### src/rtl/div_seq_if.sv
// div_seq_if: start/done handshake and operand/result bundle for div_seq.
//
// Parameters:
//   DVD_W - dividend and quotient width
//   DVS_W - divisor and remainder width
// Signals:
//   Start     - request, sampled only while the divider is accepting
//   Dividend  - dividend operand, captured on the accepting edge
//   Divisor   - divisor operand, captured on the accepting edge
//   Sgn       - signed-mode select (only when DIV_SIGNED_EN is defined)
//   Busy      - divider is working on an operation
//   Done      - one-cycle pulse, results valid
//   Quotient  - registered quotient, held until the next Done
//   Remainder - registered remainder, held until the next Done
//   DivZero   - registered divide-by-zero flag, held with Quotient
// Modports:
//   master - requester side (drives operands and Start)
//   slave  - divider side (drives status and results)
// Configuration macro: DIV_SIGNED_EN adds the Sgn signal.
interface div_seq_if #(
    parameter int DVD_W = 25,
    parameter int DVS_W = 17
);
    logic             Start;
    logic [DVD_W-1:0] Dividend;
    logic [DVS_W-1:0] Divisor;
`ifdef DIV_SIGNED_EN
    logic             Sgn;
`endif
    logic             Busy;
    logic             Done;
    logic [DVD_W-1:0] Quotient;
    logic [DVS_W-1:0] Remainder;
    logic             DivZero;

    modport master (
        output Start, Dividend, Divisor,
`ifdef DIV_SIGNED_EN
        output Sgn,
`endif
        input  Busy, Done, Quotient, Remainder, DivZero
    );

    modport slave (
        input  Start, Dividend, Divisor,
`ifdef DIV_SIGNED_EN
        input  Sgn,
`endif
        output Busy, Done, Quotient, Remainder, DivZero
    );
endinterface

### src/rtl/div_seq.sv
// div_seq: sequential non-restoring divider, one quotient bit per clock
// through a single shared add/subtract stage.
//
// Parameters:
//   DVD_W - dividend/quotient width (>= 2)
//   DVS_W - divisor/remainder width (2 <= DVS_W <= DVD_W)
// Ports:
//   clk   - clock, rising edge
//   rst_n - asynchronous active-low reset
//   bus   - div_seq_if.slave: Start/Dividend/Divisor(/Sgn) in,
//           Busy/Done/Quotient/Remainder/DivZero out
// Configuration macro:
//   DIV_SIGNED_EN - adds two's-complement mode selected by Sgn. Quotient
//                   truncates toward zero, remainder takes the dividend sign.
//
// Latency: Start accepted on edge k gives Done in the cycle after edge
// k+DVD_W+2 (k+2 for a zero divisor). Start is honoured in DONE, so
// back-to-back operations run every DVD_W+3 cycles.
module div_seq #(
    parameter int DVD_W = 25,
    parameter int DVS_W = 17
) (
    input  logic        clk,
    input  logic        rst_n,
    div_seq_if.slave    bus
);

    localparam int CNT_W = (DVD_W > 1) ? $clog2(DVD_W) : 1;

    typedef enum logic [2:0] {
        S_IDLE,
        S_LOAD,
        S_ITER,
        S_FIX,
        S_DONE
    } state_t;

    state_t state, state_nxt;

    // Captured operands (held from the accepting edge until the next accept)
    logic [DVD_W-1:0]        dvd_r;
    logic [DVS_W-1:0]        dvs_r;
`ifdef DIV_SIGNED_EN
    logic                    sgn_r;
`endif

    // Working datapath
    logic [DVS_W-1:0]        dvs_mag;
    logic [DVD_W-1:0]        dq;        // dividend bits shift out of the top, quotient bits in at the bottom
    logic signed [DVS_W:0]   p;         // partial remainder, two's complement
    logic signed [DVS_W:0]   p_sh;
    logic signed [DVS_W:0]   p_step;
    logic signed [DVS_W:0]   dvs_ext;
    logic [DVS_W-1:0]        rem_mag;
    logic [CNT_W-1:0]        cnt;
    logic                    dz_r;
    logic                    accept;

    // Result registers
    logic [DVD_W-1:0]        quo_r;
    logic [DVS_W-1:0]        rem_r;
    logic                    divzero_r;

`ifdef DIV_SIGNED_EN
    logic                    neg_q;
    logic                    neg_r;

    function automatic logic [DVD_W-1:0] f_mag_dvd(input logic [DVD_W-1:0] v, input logic s);
        // The most negative value maps onto its own unsigned magnitude.
        return (s && v[DVD_W-1]) ? (~v + 1'b1) : v;
    endfunction

    function automatic logic [DVS_W-1:0] f_mag_dvs(input logic [DVS_W-1:0] v, input logic s);
        return (s && v[DVS_W-1]) ? (~v + 1'b1) : v;
    endfunction

    function automatic logic [DVD_W-1:0] f_neg_quo(input logic [DVD_W-1:0] v, input logic n);
        // -MIN / -1 yields magnitude 2^(DVD_W-1), which already reads as MIN.
        return n ? (~v + 1'b1) : v;
    endfunction

    function automatic logic [DVS_W-1:0] f_neg_rem(input logic [DVS_W-1:0] v, input logic n);
        return n ? (~v + 1'b1) : v;
    endfunction

    assign neg_q = sgn_r & (dvd_r[DVD_W-1] ^ dvs_r[DVS_W-1]);
    assign neg_r = sgn_r & dvd_r[DVD_W-1];
`endif

    assign accept  = ((state == S_IDLE) || (state == S_DONE)) && bus.Start;
    assign dvs_ext = {1'b0, dvs_mag};

    // One non-restoring step. The shift drops P's MSB; the arithmetic stays
    // correct modulo 2^(DVS_W+1) and the result always lies in [-D, D).
    always_comb begin
        p_sh   = {p[DVS_W-1:0], dq[DVD_W-1]};
        p_step = p[DVS_W] ? (p_sh + dvs_ext) : (p_sh - dvs_ext);
    end

    // Final correction: a negative P is restored by one add. Only the low
    // DVS_W bits are needed since the corrected value is in [0, D).
    assign rem_mag = p[DVS_W] ? (p[DVS_W-1:0] + dvs_mag) : p[DVS_W-1:0];

    // ---- FSM: state register ----
    always_ff @(posedge clk or negedge rst_n) begin
        if (!rst_n) state <= S_IDLE;
        else        state <= state_nxt;
    end

    // ---- FSM: next state ----
    always_comb begin
        state_nxt = state;
        case (state)
            S_IDLE:  state_nxt = accept ? S_LOAD : S_IDLE;
            // A zero divisor skips ITER but still passes FIX, which is where
            // results are written; that gives the two-cycle zero-divide path.
            S_LOAD:  state_nxt = (dvs_r == '0) ? S_FIX : S_ITER;
            S_ITER:  state_nxt = (cnt == CNT_W'(DVD_W - 1)) ? S_FIX : S_ITER;
            S_FIX:   state_nxt = S_DONE;
            S_DONE:  state_nxt = accept ? S_LOAD : S_IDLE;
            default: state_nxt = S_IDLE;
        endcase
    end

    // ---- FSM: outputs ----
    always_comb begin
        bus.Busy = 1'b0;
        bus.Done = 1'b0;
        case (state)
            S_LOAD, S_ITER, S_FIX: bus.Busy = 1'b1;
            S_DONE:                bus.Done = 1'b1;
            default: ;
        endcase
    end

    // ---- Control: bit counter and zero-divisor flag ----
    always_ff @(posedge clk or negedge rst_n) begin
        if (!rst_n) begin
            cnt  <= '0;
            dz_r <= 1'b0;
        end else begin
            case (state)
                S_LOAD: begin
                    cnt  <= '0;
                    dz_r <= (dvs_r == '0);
                end
                S_ITER:  cnt <= cnt + 1'b1;
                default: ;
            endcase
        end
    end

    // ---- Datapath: operand capture, load and iterate ----
    always_ff @(posedge clk) begin
        if (accept) begin
            dvd_r <= bus.Dividend;
            dvs_r <= bus.Divisor;
`ifdef DIV_SIGNED_EN
            sgn_r <= bus.Sgn;
`endif
        end
        case (state)
            S_LOAD: begin
                p <= '0;
`ifdef DIV_SIGNED_EN
                dq      <= f_mag_dvd(dvd_r, sgn_r);
                dvs_mag <= f_mag_dvs(dvs_r, sgn_r);
`else
                dq      <= dvd_r;
                dvs_mag <= dvs_r;
`endif
            end
            S_ITER: begin
                p  <= p_step;
                dq <= {dq[DVD_W-2:0], ~p_step[DVS_W]};
            end
            default: ;
        endcase
    end

    // ---- Results: written in FIX, i.e. on the edge that raises Done ----
    always_ff @(posedge clk or negedge rst_n) begin
        if (!rst_n) begin
            quo_r     <= '0;
            rem_r     <= '0;
            divzero_r <= 1'b0;
        end else if (state == S_FIX) begin
            if (dz_r) begin
                quo_r     <= '1;
                rem_r     <= '0;
                divzero_r <= 1'b1;
            end else begin
`ifdef DIV_SIGNED_EN
                quo_r <= f_neg_quo(dq, neg_q);
                rem_r <= f_neg_rem(rem_mag, neg_r);
`else
                quo_r <= dq;
                rem_r <= rem_mag;
`endif
                divzero_r <= 1'b0;
            end
        end
    end

    assign bus.Quotient  = quo_r;
    assign bus.Remainder = rem_r;
    assign bus.DivZero   = divzero_r;

endmodule
### src/flat_wrapper.sv
// flat-port wrapper written by rule: the top's interface ports become plain ports
module div_seq_flat 
#(
    parameter int DVD_W = 25,
    parameter int DVS_W = 17
)
  (clk, rst_n, bus_Start, bus_Dividend, bus_Divisor, bus_Busy, bus_Done, bus_Quotient, bus_Remainder, bus_DivZero);
  div_seq_if #(.DVD_W(DVD_W), .DVS_W(DVS_W)) bus_i ();
  input  logic clk;
  input  logic rst_n;
  input wire logic [$bits(bus_i.Start)-1:0] bus_Start;
  input wire logic [$bits(bus_i.Dividend)-1:0] bus_Dividend;
  input wire logic [$bits(bus_i.Divisor)-1:0] bus_Divisor;
  output wire logic [$bits(bus_i.Busy)-1:0] bus_Busy;
  output wire logic [$bits(bus_i.Done)-1:0] bus_Done;
  output wire logic [$bits(bus_i.Quotient)-1:0] bus_Quotient;
  output wire logic [$bits(bus_i.Remainder)-1:0] bus_Remainder;
  output wire logic [$bits(bus_i.DivZero)-1:0] bus_DivZero;
  assign bus_i.Start = bus_Start;
  assign bus_i.Dividend = bus_Dividend;
  assign bus_i.Divisor = bus_Divisor;
  assign bus_Busy = bus_i.Busy;
  assign bus_Done = bus_i.Done;
  assign bus_Quotient = bus_i.Quotient;
  assign bus_Remainder = bus_i.Remainder;
  assign bus_DivZero = bus_i.DivZero;
  div_seq #(.DVD_W(DVD_W), .DVS_W(DVS_W)) u_core (.clk(clk), .rst_n(rst_n), .bus(bus_i));
endmodule
### config.mk
export PLATFORM = asap7
export DESIGN_NAME = div_seq_flat
export DESIGN_NICKNAME = d
export VERILOG_FILES = /design/src/rtl/div_seq_if.sv /design/src/rtl/div_seq.sv /design/src/flat_wrapper.sv
export SDC_FILE = /design/constraint.sdc
export NUM_CORES = 1
export LEC_CHECK = 0
export BUFFER_PORTS_ARGS = -buffer_cell BUFx2_ASAP7_75t_R
export CORE_ASPECT_RATIO = 1.5
export CORE_MARGIN = 2.5
export CORE_UTILIZATION = 50
export CORNER = BC
export CTS_BUF_LIST = BUFx4_ASAP7_75t_R BUFx8_ASAP7_75t_R
export DETAILED_ROUTE_END_ITERATION = 8
export HOLD_SLACK_MARGIN = 5.0
export PLACE_DENSITY_LB_ADDON = 0.2
export SYNTH_ARGS = -nofsm -noshare
export SYNTH_HDL_FRONTEND = slang
export SYNTH_SLANG_ARGS = --single-unit
### constraint.sdc
# times in ps, capacitances in fF
create_clock -name clk -period 370 [get_ports clk]
set_input_delay 55.5 -clock clk [delete_from_list [all_inputs] [get_ports clk]]
set_output_delay 55.5 -clock clk [all_outputs]
set_load 0.5 [all_outputs]
# After elaboration in Yosys (flattened, before gate mapping)
# Cells that the tools add are included.
dict set report word_totals {
  register_bits 154
  inputBits 45
}
dict set report classes {
  n_addsub 4
  eq_ne 5
  muxes 14
  bitwise_logic 1
  n_reduce_logical 7
}
# operator n
set ops {}
lappend ops {{$pmux 25 s2} 1}
lappend ops {{$pmux 18 s2} 1}
lappend ops {{$mux 17} 2}
lappend ops {{$mux 25} 1}
lappend ops {{$add 18x18->18} 1}
lappend ops {{$mux 18} 1}
lappend ops {{$sub 18x18->18} 1}
lappend ops {{$add 17x17->17} 1}
lappend ops {{$logic_not 17->1} 1}
lappend ops {{$pmux 3 s4} 1}
lappend ops {{$pmux 5 s2} 1}
lappend ops {{$eq 3x2->1 const B} 2}
lappend ops {{$mux 1} 6}
lappend ops {{$add 5x1->5 const B} 1}
lappend ops {{$eq 5x5->1 const B} 1}
lappend ops {{$eq 3x1->1 const B} 1}
lappend ops {{$eq 3x3->1 const B} 1}
lappend ops {{$logic_not 3->1} 1}
lappend ops {{$reduce_or 3->1} 1}
lappend ops {{$reduce_bool 2->1} 1}
lappend ops {{$reduce_or 2->1} 1}
lappend ops {{$logic_and 1x1->1} 1}
lappend ops {{$logic_or 1x1->1} 1}
lappend ops {{$not 1->1} 1}

# Longest topological paths before layout
# Gate-level depths: netlist of the first run.
dict set report depth {
  word_depth 5
  mapped_depth 15
  ltp_nobuf 13
}

# Worst setup path after synthesis of the first run
# Ideal clock, no wire load.
dict set report synth_path {
  path_type {register to register}
  from {register u_core.p[17]}
  to {register u_core.p[13]}
  setup_ps 14.2
  t_arrival_ps 360.1
  required_time_ps 355.8
  slack_ps -4.3
  path_stages_with_launch 16
  path_buffers 3
  synth_period_minus_slack_ps 374.3
  path_cell_list {DFFHQNx1 BUFx2 BUFx2 BUFx2 AND2x2 XNOR2x2 FAx1 FAx1 INVx1 MAJx2 OAI21x1 OA211x2 OA31x2 OA31x2 OR5x1 NAND3x1}
}
dict set report synth_via {
  elab_chain_cells 2
}
# item line_no
set synth_rtl {}
lappend synth_rtl {{start, declared} div_seq.sv:50} ;# logic signed [DVS_W:0] p;
lappend synth_rtl {{start signal, assigned} div_seq.sv:174} ;# p <= p_step;
lappend synth_rtl {{$mux 18} div_seq.sv:97} ;# p_step = p[DVS_W] ? (p_sh + dvs_ext) : (p_sh - dvs_ext);
lappend synth_rtl {{$pmux 18 s2} div_seq.sv:162} ;# case (state)
# No other way between the ends.
# A chain may end at the register's enable or synchronous reset.

# Worst setup path in the final report of the first run
dict set report layout_path {
  from {register u_core.dvs_mag[0]}
  to {register u_core.p[13]}
}
dict set report layout_via {
  elab_chain_cells 3
  word_cells_on_any_way 4
  classes_between {2 x add/sub; 2 x mux}
}
# item line_no
set layout_rtl {}
lappend layout_rtl {{start, declared} div_seq.sv:48} ;# logic [DVS_W-1:0] dvs_mag;
lappend layout_rtl {{start signal, assigned} div_seq.sv:170} ;# dvs_mag <= dvs_r;
lappend layout_rtl {{$sub 18x18->18 or $add 18x18->18 (tied branches)} div_seq.sv:97}
lappend layout_rtl {{$mux 18 *} div_seq.sv:97}
lappend layout_rtl {{$pmux 18 s2 *} div_seq.sv:162}
# Every way passes the cells marked *; elsewhere a longest branch is shown, timed or not.

==> results of run 1 <==
==> kinds of logic (layout without fill, tap and decap cells) <==
logic type               count (synthesis)  count (layout)  synth area share
other                                    1              52         0.0003301
flip-flops                             154             154            0.3733
buffers and inverters                  171             277           0.07692
adder cells (fa/ha/maj)                 23              23           0.02443
AO/OA/AOI/OAI                          292             292            0.2679
AND/OR/NAND/NOR                        271             271            0.1930
XOR/XNOR                                53              53           0.06416
==> worst max-delay path, delay by kind of cell, from the launching register on <==
kind / cells / cell delay [ps]
DFF: 1 / 38
and+or+nand+nor: 3 / 64
AOI/OAI and AO/OA: 4 / 82
buffers and inverters: 2 / 27
adders and majority gates: 3 / 82
xor gates and xnor gates: 1 / 26
==> routing by layer <==
layer | routed length [um] | part of all wire | vias up | track usage
M1 | - | - | 3574 | -
M2 | 997 | 0.35 | 5064 | 0.1411
M3 | 1503 | 0.53 | 380 | 0.1682
M4 | 252 | 0.089 | 59 | 0.03369
M5 | 84 | 0.030 | 0 | 0.02246
M6 | 0 | 0 | 0 | 0
M7 | 0 | 0 | - | 0
==> cells in the final DEF, fill, tap and decap left out, drive strengths merged, types with 2 or more instances in the layout <==
master	netlist	final
XNOR2	43	43
NOR3	7	7
AOI21	38	38
AND3	51	51
NOR2	62	62
AND4	9	9
TIEHI	1	52
NAND2	41	41
AND2	30	30
OA22	28	28
BUF	78	177
DFFHQN	102	102
AO22	13	13
AO32	17	17
AO31	10	10
OAI21	51	51
OA21	29	29
AOI211	3	3
OAI22	5	5
OA211	14	14
AO221	8	8
AO21	65	65
OR3	34	34
NAND3	2	2
OR4	11	11
XOR2	10	10
MAJ	20	20
INV	93	100
OR2	15	15
DFFASRHQN	52	52
FA	3	3
OA31	7	7
AND5	8	8
==> flip-flops by register name, summed over array words and instances, names as in the netlist <==
signal                flops
u_core.dvs_r             17
u_core.bus.DivZero        1
u_core.bus.Remainder     17
u_core.dvd_r             25
u_core.dvs_mag           17
u_core.dq                25
u_core.p                 18
u_core.dz_r               1
u_core.state              3
u_core.bus.Quotient      25
u_core.cnt                5
==> area by class of cell <==
cell class | instances | share of cell area
clock inverter | 7 | 0.003915
inverter | 93 | 0.02741
tap | 146 | 0.02858
clock buffer | 25 | 0.02545
timing repair buffer | 152 | 0.07850
tie | 52 | 0.01527
multi-input combinational | 639 | 0.4888
sequential | 154 | 0.3320
==> report_power, final <==
part | switching, mW | total [mW] | internal (mW) | leakage, nW
clock | 0.237 | 0.507 | 0.270 | 3.62
sequential | 0.333 | 1.49 | 1.16 | 21.8
combinational | 1.49 | 3.03 | 1.55 | 58.1
==> how the worst max path moves through the flow <==
stage	from	end	slack, ps	depth (start not counted)
after floorplan	u_core.p[17]	u_core.p[13]	1	15
after global placement	u_core.dvs_mag[0]	u_core.p[13]	41	13
after detailed placement	u_core.dvs_mag[0]	u_core.p[13]	37	13
after CTS	u_core.dvs_mag[0]	u_core.p[13]	36	13
after global routing	u_core.dvs_mag[0]	u_core.p[13]	26	13
final	u_core.dvs_mag[0]	u_core.p[13]	40	13
==> per-stage QoR <==
step	instances	hold WS (ps)
2_1_floorplan	1016	35.35
3_3_place_gp	1199	36.46
3_5_place_dp	1199	36.96
4_1_cts	1255	5.024
5_1_grt	1268	5.232
6_report	1268	9.131
==> timing repair <==
action	4_1_cts	5_1_grt
hold endpoints to repair	24	13
hold buffers	24	13
setup endpoints to repair	0	0
==> tab_implementation.tex, run 1 <==
\begin{tabular}{lr}
\hline
Metric & Value \\
\hline
\multicolumn{2}{l}{\textbf{Synthesis}} \\
\quad Post-synth top area share & 0.2245 \\
\quad Share of synthesized area occupied by flip-flops and latches & 0.3733 \\
\quad Commonest cells in the netlist & DFFHQNx1\_ASAP7\_75t\_R (102), INVx1\_ASAP7\_75t\_R (92), BUFx2\_ASAP7\_75t\_R (70) \\
\quad Number of warnings reported in the yosys synthesis log & 1 \\
\quad Cell with the most instances after synthesis & DFFHQNx1\_ASAP7\_75t\_R \\
\quad Cell types occupying the most area after synthesis & DFFHQNx1\_ASAP7\_75t\_R (22\%), DFFASRHQNx1\_ASAP7\_75t\_R (15\%), XNOR2x2\_ASAP7\_75t\_R (5.2\%) \\
\quad Synthesized area per cell & 0.1373 um\^{}2 \\
\quad Number of unique standard cell types used by synthesis & 47 \\
\quad Number of cells produced by synthesis & between 900 and 1000 \\
\quad Synthesis-stage register bit count & 154 \\
\quad FFs w/ async S/R, synth & 0.3377 \\
\quad Top FF cell, synth & DFFHQNx1\_ASAP7\_75t\_R \\
\quad Cell area after synthesis & about 130 um\^{}2 \\
\quad Most area-hungry cell type in the Yosys netlist & DFFHQNx1\_ASAP7\_75t\_R \\
\multicolumn{2}{l}{\textbf{CTS}} \\
\quad Clock H-tree levels & 4 \\
\quad Worst-case clock buffer depth & 2 \\
\quad CTS-repair resized insts & 0 \\
\quad Clock transition at the registers of the reported paths & $\sim$14 ps \\
\quad Post CTS Setup Buffer Count & 0 \\
\quad Clock network latency to the later pin of the worst-skew pair & 62 ps \\
\quad Root buffer cell & BUFx4\_ASAP7\_75t\_R \\
\quad Clock tree from TritonCTS & built \\
\quad Clock sinks & roughly 150 \\
\quad Number of buffers added by the clock tree synthesis step & 17 \\
\multicolumn{2}{l}{\textbf{Power}} \\
\quad Overall power of the completed layout & about 5.0 mW \\
\quad Maximum vdd ir drop & 6881 uV \\
\quad PwrDens & between 30000 and 40000 mW/mm\^{}2 \\
\quad Leakage component of the power & 83.46 nW \\
\multicolumn{2}{l}{\textbf{Worst hold path}} \\
\quad Hold Path Sink & u\_core.dvs\_r[3] \\
\quad Worst hold path cell count & 2 \\
\quad Hold Crit Class & in2reg \\
\quad Hold path startpoint & bus\_Divisor[3] \\
\multicolumn{2}{l}{\textbf{Cells and area}} \\
\quad Total area of sequential cells & between 40 and 50 um\^{}2 \\
\quad Total non-filler cell area in the finished layout & 148.9 um\^{}2 \\
\quad \# nets final & 1157 \\
\quad Fillers & roughly 1400 \\
\quad Area added between synthesis and finish & 12.42\% \\
\quad Share of final-layout standard cells stronger than drive strength 1 & 0.3574 \\
\quad Multi-input gate area in the final layout & $\sim$73 um\^{}2 \\
\quad Final antenna diode count & 0 \\
\quad Final core utilization & 0.5712 \\
\multicolumn{2}{l}{\textbf{Global routing}} \\
\quad Via count of the first global-routing pass & 8404 \\
\quad Global-route total usage across every layer & 0.07555 \\
\quad First-pass GRT wire length & 4431 um \\
\quad Total overflow reported by the global router & 0 \\
\quad Maximum number of pins on one net before global-route repair & 53 \\
\multicolumn{2}{l}{\textbf{Worst setup path}} \\
\quad Standard cell with the maximum stage delay on the critical path & DFFHQNx1\_ASAP7\_75t\_R \\
\quad Highest fanout seen on the critical path & 6 \\
\quad Depth of the worst register-to-register path & 13 \\
\quad Kind of end point of the critical path & flop \\
\quad Worst endpoint data arrival time & around 380 ps \\
\quad Biggest cell delay along the critical path & 38 ps \\
\quad Flop-to-flop setup slack & between 40 and 50 ps \\
\quad Critical Setup Path Class & reg2reg \\
\quad Endpoint of the lowest-slack register-to-register path & u\_core.p[13] \\
\quad Worst Path Required & roughly 420 ps \\
\quad Reg-to-reg startpoint & u\_core.dvs\_mag[0] \\
\quad Category of the worst setup path launch point & flop \\
\quad CP cell instances & INVx1 -> AND2x2 -> XNOR2x2 -> FAx1 -> FAx1 -> INVx1 -> MAJx2 -> OAI21x1 -> OA211x2 -> OA31x2 -> OA31x2 -> OR5x1 -> NAND3x1 \\
\multicolumn{2}{l}{\textbf{Floorplanning}} \\
\quad Die extent in y & $\sim$25 um \\
\quad Die Width & around 18 um \\
\quad Starting density of the core & 0.5081 \\
\quad Total number of placement rows & 73 \\
\quad IO Pins & 90 \\
\quad Core area & around 260 um\^{}2 \\
\quad Die Outline Area & roughly 460 um\^{}2 \\
\multicolumn{2}{l}{\textbf{Routing}} \\
\quad DRC errors left & 0 \\
\quad Average routed wire per standard cell & 2.237 um \\
\quad Drt pass-1 iters & 4 \\
\quad Number of vias per cell after detailed routing & 7.159 \\
\quad Total wirelength of the detailed-routed design & 2837 um \\
\quad Via count & 9077 \\
\quad Starting DRC count in detailed routing & 199 \\
\quad Number of antenna-violating nets in the routed design & 0 \\
\multicolumn{2}{l}{\textbf{STA}} \\
\quad Final count of pins violating max slew & 0 \\
\quad Setup-failing EPs final & 0 \\
\quad Post-route fraction of the period consumed by the critical path & 0.8918 \\
\quad Post-layout minimum cycle time & 330.0 ps \\
\quad RSZ-0062 raised after global routing & no \\
\quad Slew margin rel. & 0.1911 \\
\quad Fin Setup TNS & 0 ps \\
\quad Worst Max-Slew Pin Slew & approximately 260 ps \\
\quad Fmax & 3031 MHz \\
\quad Setup slack after layout & 40.03 ps \\
\quad Final count of hold timing violations & 0 \\
\quad Post-Route Skew & 6.677 ps \\
\multicolumn{2}{l}{\textbf{Placement}} \\
\quad Hpwl dp & approximately 2100 um \\
\quad Post-place instance area & between 100 and 150 um\^{}2 \\
\quad Pre-CTS WS & 37.27 ps \\
\quad Number of buffers added on ports & 89 \\
\quad Routability congestion estimate from global placement & $\sim$0.55 \\
\multicolumn{2}{l}{\textbf{Outcome}} \\
\quad Run status & finished, final reports clean \\
\multicolumn{2}{l}{\textbf{Run}} \\
\quad Max cap viols & 0 \\
\hline
\end{tabular}
Note: power is estimated with default switching activity, not from simulation.
==> run 2, diff against run 1 <==
CORE_MARGIN = 1   (was 2.5)
==> run 2 against run 1 <==
Compared with the run above:
- flip-flop and latch count is the same
- setup slack worse by 4.7 ps
- count of clock-buffer cells in the layout fell by 5
- clock power grew 0.8%
- maximum frequency decreased by 1.4%
- via count fell by 0.37%
- critical path depth unchanged
- clock skew decreased by 2.0 ps
- worst hold slack got worse by 0.85 ps
- final cell count down 0.71%
- final area decreased by 0.38%
- register-to-register slack lost 5 ps
- largest power group unchanged
==> tab_implementation.tex, run 2 (synthesis gave the netlist of run 1 again) <==
\begin{tabular}{lr}
\hline
Metric & Value \\
\hline
\multicolumn{2}{l}{\textbf{STA}} \\
\quad Hold WS & between 8 and 9 ps \\
\quad Final count of hold timing violations & 0 \\
\quad Post-Route Skew & $\sim$4.7 ps \\
\quad Fin Setup TNS & 0 ps \\
\quad RSZ-0062 raised after global routing & no \\
\quad Setup-failing EPs final & 0 \\
\quad Worst Max-Slew Pin Slew & 190.9 ps \\
\quad Slew margin rel. & 0.4035 \\
\quad Fmax & about 3000 MHz \\
\quad Post-layout minimum cycle time & 334.7 ps \\
\quad Final count of pins violating max slew & 0 \\
\quad Post-route fraction of the period consumed by the critical path & 0.9045 \\
\multicolumn{2}{l}{\textbf{Worst setup path}} \\
\quad Worst Path Required & roughly 420 ps \\
\quad Worst endpoint data arrival time & 384 ps \\
\quad Endpoint of the lowest-slack register-to-register path & u\_core.p[13] \\
\quad Critical path launch point & u\_core.dvs\_mag[0] \\
\quad Flop-to-flop setup slack & 35 ps \\
\quad Highest fanout seen on the critical path & 6 \\
\quad Depth of the worst register-to-register path & 13 \\
\quad Reg-to-reg startpoint & u\_core.dvs\_mag[0] \\
\quad Critical Setup Path Class & reg2reg \\
\quad Worst setup path endpoint & u\_core.p[13] \\
\quad Kind of end point of the critical path & flop \\
\quad Category of the worst setup path launch point & flop \\
\multicolumn{2}{l}{\textbf{Placement}} \\
\quad Routability congestion estimate from global placement & 0.5532 \\
\quad Hpwl dp & 1945 um \\
\quad Number of buffers added on ports & slightly below 90 \\
\multicolumn{2}{l}{\textbf{Floorplanning}} \\
\quad Starting density of the core & 0.5081 \\
\quad Core area & $\sim$260 um\^{}2 \\
\quad IO Pins & 90 \\
\quad Die Width & 15.29 um \\
\quad Total number of placement rows & 73 \\
\quad Die Outline Area & between 300 and 400 um\^{}2 \\
\quad Die extent in y & 21.94 um \\
\multicolumn{2}{l}{\textbf{Cells and area}} \\
\quad Final core utilization & 0.5690 \\
\quad Commonest cells after routing, fill and taps aside & BUFx2\_ASAP7\_75t\_R (119), DFFHQNx1\_ASAP7\_75t\_R (102), INVx1\_ASAP7\_75t\_R (92) \\
\quad \# nets final & 1148 \\
\quad Multi-input gate area in the final layout & 72.81 um\^{}2 \\
\quad Final antenna diode count & 0 \\
\quad Share of final-layout standard cells stronger than drive strength 1 & 0.3522 \\
\quad Most common cell after layout, fill and taps aside & BUFx2\_ASAP7\_75t\_R \\
\quad Fillers & 1381 \\
\quad Area added between synthesis and finish & 12.00\% \\
\quad Total area of sequential cells & just under 50 um\^{}2 \\
\multicolumn{2}{l}{\textbf{Routing}} \\
\quad M3 wire len & 1486 um \\
\quad Drt pass-1 iters & 4 \\
\quad Number of antenna-violating nets in the routed design & 0 \\
\quad Average routed wire per standard cell & 2.145 um \\
\quad DRC errors left & 0 \\
\quad DR WL M4 & 184 um \\
\quad Total wirelength of the detailed-routed design & 2701 um \\
\quad Starting DRC count in detailed routing & 203 \\
\quad WL M2 & 971 um \\
\quad Via count & 9043 \\
\quad Number of vias per cell after detailed routing & 7.183 \\
\multicolumn{2}{l}{\textbf{Worst hold path}} \\
\quad Hold Crit Class & in2reg \\
\quad Worst hold path cell count & 2 \\
\quad Hold path startpoint & bus\_Dividend[16] \\
\multicolumn{2}{l}{\textbf{CTS}} \\
\quad Worst-case clock buffer depth & 2 \\
\quad Clock transition at the registers of the reported paths & 14 ps \\
\quad Root buffer cell & BUFx4\_ASAP7\_75t\_R \\
\quad Clock network latency to the later pin of the worst-skew pair & 61 ps \\
\quad Hold buffers post-CTS & 10 \\
\quad Post CTS Setup Buffer Count & 0 \\
\quad Clock sinks & about 150 \\
\quad Number of buffers added by the clock tree synthesis step & 17 \\
\quad Clock tree from TritonCTS & built \\
\quad CTS-repair resized insts & 0 \\
\quad Clock H-tree levels & 4 \\
\multicolumn{2}{l}{\textbf{Power}} \\
\quad Overall power of the completed layout & between 5 and 6 mW \\
\quad Leakage component of the power & 82.88 nW \\
\quad Maximum vdd ir drop & 7553 uV \\
\quad PwrDens & 33900 mW/mm\^{}2 \\
\multicolumn{2}{l}{\textbf{Global routing}} \\
\quad Maximum number of pins on one net before global-route repair & 56 \\
\quad Via count of the first global-routing pass & approximately 8400 \\
\quad Global-route total usage across every layer & 0.09987 \\
\quad Total overflow reported by the global router & 0 \\
\quad First-pass GRT wire length & 4247 um \\
\multicolumn{2}{l}{\textbf{Run}} \\
\quad Max cap viols & 0 \\
\multicolumn{2}{l}{\textbf{Outcome}} \\
\quad Run status & finished, final reports clean \\
\hline
\end{tabular}
[run 2: cell count changes in the layout (fill, tap and decap cells not counted), sizes merged]
cell / change
BUF: -14
INV: +4
CKINVDC: +1
[run 2: cell type report]
type / count / share of cell area
clock buffer: 20 / 0.02211
inverter: 93 / 0.02751
clock inverter: 12 / 0.008942
timing repair buffer: 143 / 0.07340
tie: 52 / 0.01533
tap: 146 / 0.02869
sequential: 154 / 0.3333
multi-input combinational: 639 / 0.4907
[run 2: worst min-delay path by stage]
stage,to
6_report,u_core.dvd_r[16]
5_1_grt,u_core.dvd_r[16]
4_1_cts,u_core.dvd_r[20]
3_5_place_dp,u_core.dq[6]
3_3_place_gp,u_core.dq[5]
2_1_floorplan,u_core.dq[1]
[run 2: routing by layer]
| layer | part of all wire | global-route usage |
|---|---|---|
| M7 | 0 | 0 |
| M6 | 0 | 0 |
| M5 | 0.022 | 0.02201 |
| M4 | 0.068 | 0.03083 |
| M3 | 0.55 | 0.2250 |
| M2 | 0.36 | 0.2041 |
[run 2: worst max-delay path: stages, from the launching register on]
cell	delay, ps
DFFHQNx1_ASAP7_75t_R	38
INVx1_ASAP7_75t_R	13
AND2x2_ASAP7_75t_R	16
XNOR2x2_ASAP7_75t_R	27
FAx1_ASAP7_75t_R	32
FAx1_ASAP7_75t_R	29
INVx1_ASAP7_75t_R	14
MAJx2_ASAP7_75t_R	22
OAI21x1_ASAP7_75t_R	11
OA211x2_ASAP7_75t_R	26
OA31x2_ASAP7_75t_R	21
OA31x2_ASAP7_75t_R	25
OR5x1_ASAP7_75t_R	38
NAND3x1_ASAP7_75t_R	10
[run 2: report_power, final]
| group | internal, mW | switching, mW | total, mW |
|---|---|---|---|
| Sequential | 1.16 | 0.344 | 1.50 |
| Combinational | 1.54 | 1.47 | 3.01 |
| Clock | 0.250 | 0.261 | 0.511 |
[run 2: through the flow]
stage / worst slack (ps) / cell area, um^2 / cells
floorplan: 1.097 / 134.7 / 1016
global placement: 41.49 / 141.6 / 1197
detailed placement: 35.41 / 141.6 / 1197
CTS: 34.87 / 146.9 / 1239
global route: 23.25 / 148.4 / 1259
finish: 35.33 / 148.4 / 1259
==> run 3, diff against run 2 <==
CORE_ASPECT_RATIO = 2   (was 1.5)
==> run 3 against run 2 <==
Compared with the run above:
- clock power is essentially flat
- flip-flop and latch count is the same
- global-route usage increased by 0.40 points
- final area is 0.54% lower
- via count fell by 1.3%
- combinational power up 1%
- die area up 0.77%
- sequential power barely moved
- count of clock-buffer cells in the layout grew 2
- highest routed layer unchanged
==> tab_implementation.tex, run 3 (synthesis gave the netlist of run 1 again) <==
\begin{tabular}{lr}
\hline
Metric & Value \\
\hline
\multicolumn{2}{l}{\textbf{Floorplanning}} \\
\quad Die Width & 13.51 um \\
\quad Total number of placement rows & 84 \\
\quad Die Outline Area & 338.0 um\^{}2 \\
\quad Die extent in y & 25.02 um \\
\quad IO Pins & 90 \\
\quad Core area & 259.6 um\^{}2 \\
\quad Starting density of the core & 0.5103 \\
\multicolumn{2}{l}{\textbf{Worst setup path}} \\
\quad Highest fanout seen on the critical path & 11 \\
\quad Category of the worst setup path launch point & flop \\
\quad Biggest cell delay along the critical path & 42 ps \\
\quad Worst endpoint data arrival time & 380 ps \\
\quad Worst Path Required & 417 ps \\
\quad CP cell instances & BUFx3 -> AND5x2 -> AND5x1 -> OR4x1 -> AND4x1 -> AND3x1 -> AO221x1 -> AO31x2 -> AO21x1 -> XNOR2x2 -> AO22x1 \\
\quad Kind of end point of the critical path & flop \\
\quad Standard cell with the maximum stage delay on the critical path & AND5x1\_ASAP7\_75t\_R \\
\quad Buffers \& Inverters on Critical Path & 1 \\
\quad Critical Setup Path Class & reg2reg \\
\quad Dominant delay contributor by cell family on the critical path & simple AND/OR/NAND/NOR gates \\
\multicolumn{2}{l}{\textbf{STA}} \\
\quad Final count of hold timing violations & 0 \\
\quad Post-Route Skew & 5.405 ps \\
\quad Hold WS & 17.07 ps \\
\quad RSZ-0062 raised after global routing & no \\
\quad Post-route fraction of the period consumed by the critical path & 0.9004 \\
\quad Post-layout minimum cycle time & 333.1 ps \\
\quad Slew margin rel. & 0.3739 \\
\quad Setup slack after layout & 36.86 ps \\
\quad Fin Setup TNS & 0 ps \\
\quad Worst Max-Slew Pin Slew & 200.4 ps \\
\quad Setup-failing EPs final & 0 \\
\quad Fmax & 3002 MHz \\
\quad Final count of pins violating max slew & 0 \\
\multicolumn{2}{l}{\textbf{CTS}} \\
\quad Post CTS Setup Buffer Count & 0 \\
\quad Number of buffers added by the clock tree synthesis step & 17 \\
\quad Clock transition at the registers of the reported paths & 14 ps \\
\quad Clock tree from TritonCTS & built \\
\quad Worst-case clock buffer depth & 2 \\
\quad Clock network latency to the later pin of the worst-skew pair & between 50 and 60 ps \\
\quad Hold buffers post-CTS & 0 \\
\quad Clock sinks & 154 \\
\quad Root buffer cell & BUFx8\_ASAP7\_75t\_R \\
\quad Clock H-tree levels & 4 \\
\quad CTS-repair resized insts & 0 \\
\multicolumn{2}{l}{\textbf{Global routing}} \\
\quad Global-route total usage across every layer & 0.1039 \\
\quad Via count of the first global-routing pass & 8471 \\
\quad First-pass GRT wire length & between 4000 and 5000 um \\
\quad Maximum number of pins on one net before global-route repair & 53 \\
\quad Total overflow reported by the global router & 0 \\
\multicolumn{2}{l}{\textbf{Cells and area}} \\
\quad Multi-input gate area in the final layout & 72.81 um\^{}2 \\
\quad Share of final-layout standard cells stronger than drive strength 1 & 0.3373 \\
\quad Fillers & around 1400 \\
\quad Total area of sequential cells & 49.46 um\^{}2 \\
\quad Commonest cells after routing, fill and taps aside & DFFHQNx1\_ASAP7\_75t\_R (102), INVx1\_ASAP7\_75t\_R (92), BUFx2\_ASAP7\_75t\_R (89) \\
\quad Area added between synthesis and finish & 11.39\% \\
\quad \# nets final & 1123 \\
\quad Final antenna diode count & 0 \\
\quad Total non-filler cell area in the finished layout & 147.6 um\^{}2 \\
\quad Final core utilization & 0.5684 \\
\quad Non-filler cells in the finished layout & 1256 \\
\quad Most common cell after layout, fill and taps aside & DFFHQNx1\_ASAP7\_75t\_R \\
\multicolumn{2}{l}{\textbf{Power}} \\
\quad Overall power of the completed layout & around 5.1 mW \\
\quad Leakage component of the power & 82.04 nW \\
\quad Maximum vdd ir drop & approximately 7200 uV \\
\quad PwrDens & between 30000 and 40000 mW/mm\^{}2 \\
\multicolumn{2}{l}{\textbf{Routing}} \\
\quad Starting DRC count in detailed routing & 162 \\
\quad Drt pass-1 iters & 4 \\
\quad Average routed wire per standard cell & 2.222 um \\
\quad Number of antenna-violating nets in the routed design & 0 \\
\quad WL M2 & 928 um \\
\quad M3 wire len & around 1600 um \\
\quad Total wirelength of the detailed-routed design & between 2000 and 3000 um \\
\quad Via count & 8927 \\
\quad DR WL M4 & 189 um \\
\quad DRC errors left & 0 \\
\quad Number of vias per cell after detailed routing & 7.107 \\
\multicolumn{2}{l}{\textbf{Placement}} \\
\quad Pre-CTS WS & 36.26 ps \\
\quad Number of cells after detailed placement & 1224 \\
\quad Number of buffers added on ports & 89 \\
\quad Post-place instance area & 142.7 um\^{}2 \\
\quad Hpwl dp & about 2100 um \\
\quad Routability congestion estimate from global placement & about 0.56 \\
\multicolumn{2}{l}{\textbf{Run}} \\
\quad Max cap viols & 0 \\
\multicolumn{2}{l}{\textbf{Worst hold path}} \\
\quad Hold Crit Class & in2reg \\
\multicolumn{2}{l}{\textbf{Outcome}} \\
\quad Run status & finished, final reports clean \\
\hline
\end{tabular}
[run 3: cell types whose count changed in the layout (fill, tap and decap cells not counted), moves of 2 or more]
cell	change
BUFx8_ASAP7_75t_R	+2
INVx5_ASAP7_75t_R	-2
INVx2_ASAP7_75t_R	+3
BUFx3_ASAP7_75t_R	+4
INVx6_ASAP7_75t_R	-2
BUFx2_ASAP7_75t_R	-30
[run 3: path summary, 6_finish.rpt]
path / to / startpoint / depth (start not counted) / slack (ps)
worst max-delay path: u_core.p[16] / u_core.dvs_mag[0] / 11 / 37
worst min-delay path: u_core.dvd_r[19] / bus_Dividend[19] / 2 / 17
worst max register to register: u_core.p[16] / u_core.dvs_mag[0] / 11 / 37
worst min register to register: u_core.dq[1] / u_core.dq[1] / 1 / 37
max in group asynchronous: u_core.bus.Remainder[7] / rst_n / 1 / 283
min in group asynchronous: u_core.bus.Quotient[5] / rst_n / 1 / 41
[run 3: report_power, final]
group          leakage [nW]  switching (mW)  total [mW]  internal, mW
Clock                  3.70           0.247       0.512         0.265
Sequential             21.8           0.343        1.50          1.16
Combinational          56.6            1.50        3.05          1.55
Total                  82.0            2.09        5.06          2.97
[run 3: worst reg2reg max path: stages (launching register included)]
cell and delay [ps]:
DFFHQNx1_ASAP7_75t_R 40, BUFx3_ASAP7_75t_R 21, AND5x2_ASAP7_75t_R 41, AND5x1_ASAP7_75t_R 45, OR4x1_ASAP7_75t_R 22, AND4x1_ASAP7_75t_R 34, AND3x1_ASAP7_75t_R 23, AO221x1_ASAP7_75t_R 21
AO31x2_ASAP7_75t_R 24, AO21x1_ASAP7_75t_R 17, XNOR2x2_ASAP7_75t_R 25, AO22x1_ASAP7_75t_R 18
[run 3: per-layer routing]
layer | GRT usage | part of all wire | vias up
M7 | 0 | 0 | -
M3 | 0.2480 | 0.58 | 406
M1 | - | - | 3506
M5 | 0.02545 | 0.022 | 0
M2 | 0.1954 | 0.33 | 4963
M4 | 0.02852 | 0.068 | 52
M6 | 0 | 0 | 0
[run 3: layout make-up]
cell class                      instances  share of cell area
Inverter                               93             0.02766
Multi-Input combinational cell        639              0.4934
Clock buffer                           22             0.02460
Clock inverter                         10            0.008299
Sequential cell                       154              0.3351
Tie cell                               52             0.01541
Timing Repair Buffer                  118             0.06234
Tap cell                              168             0.03319
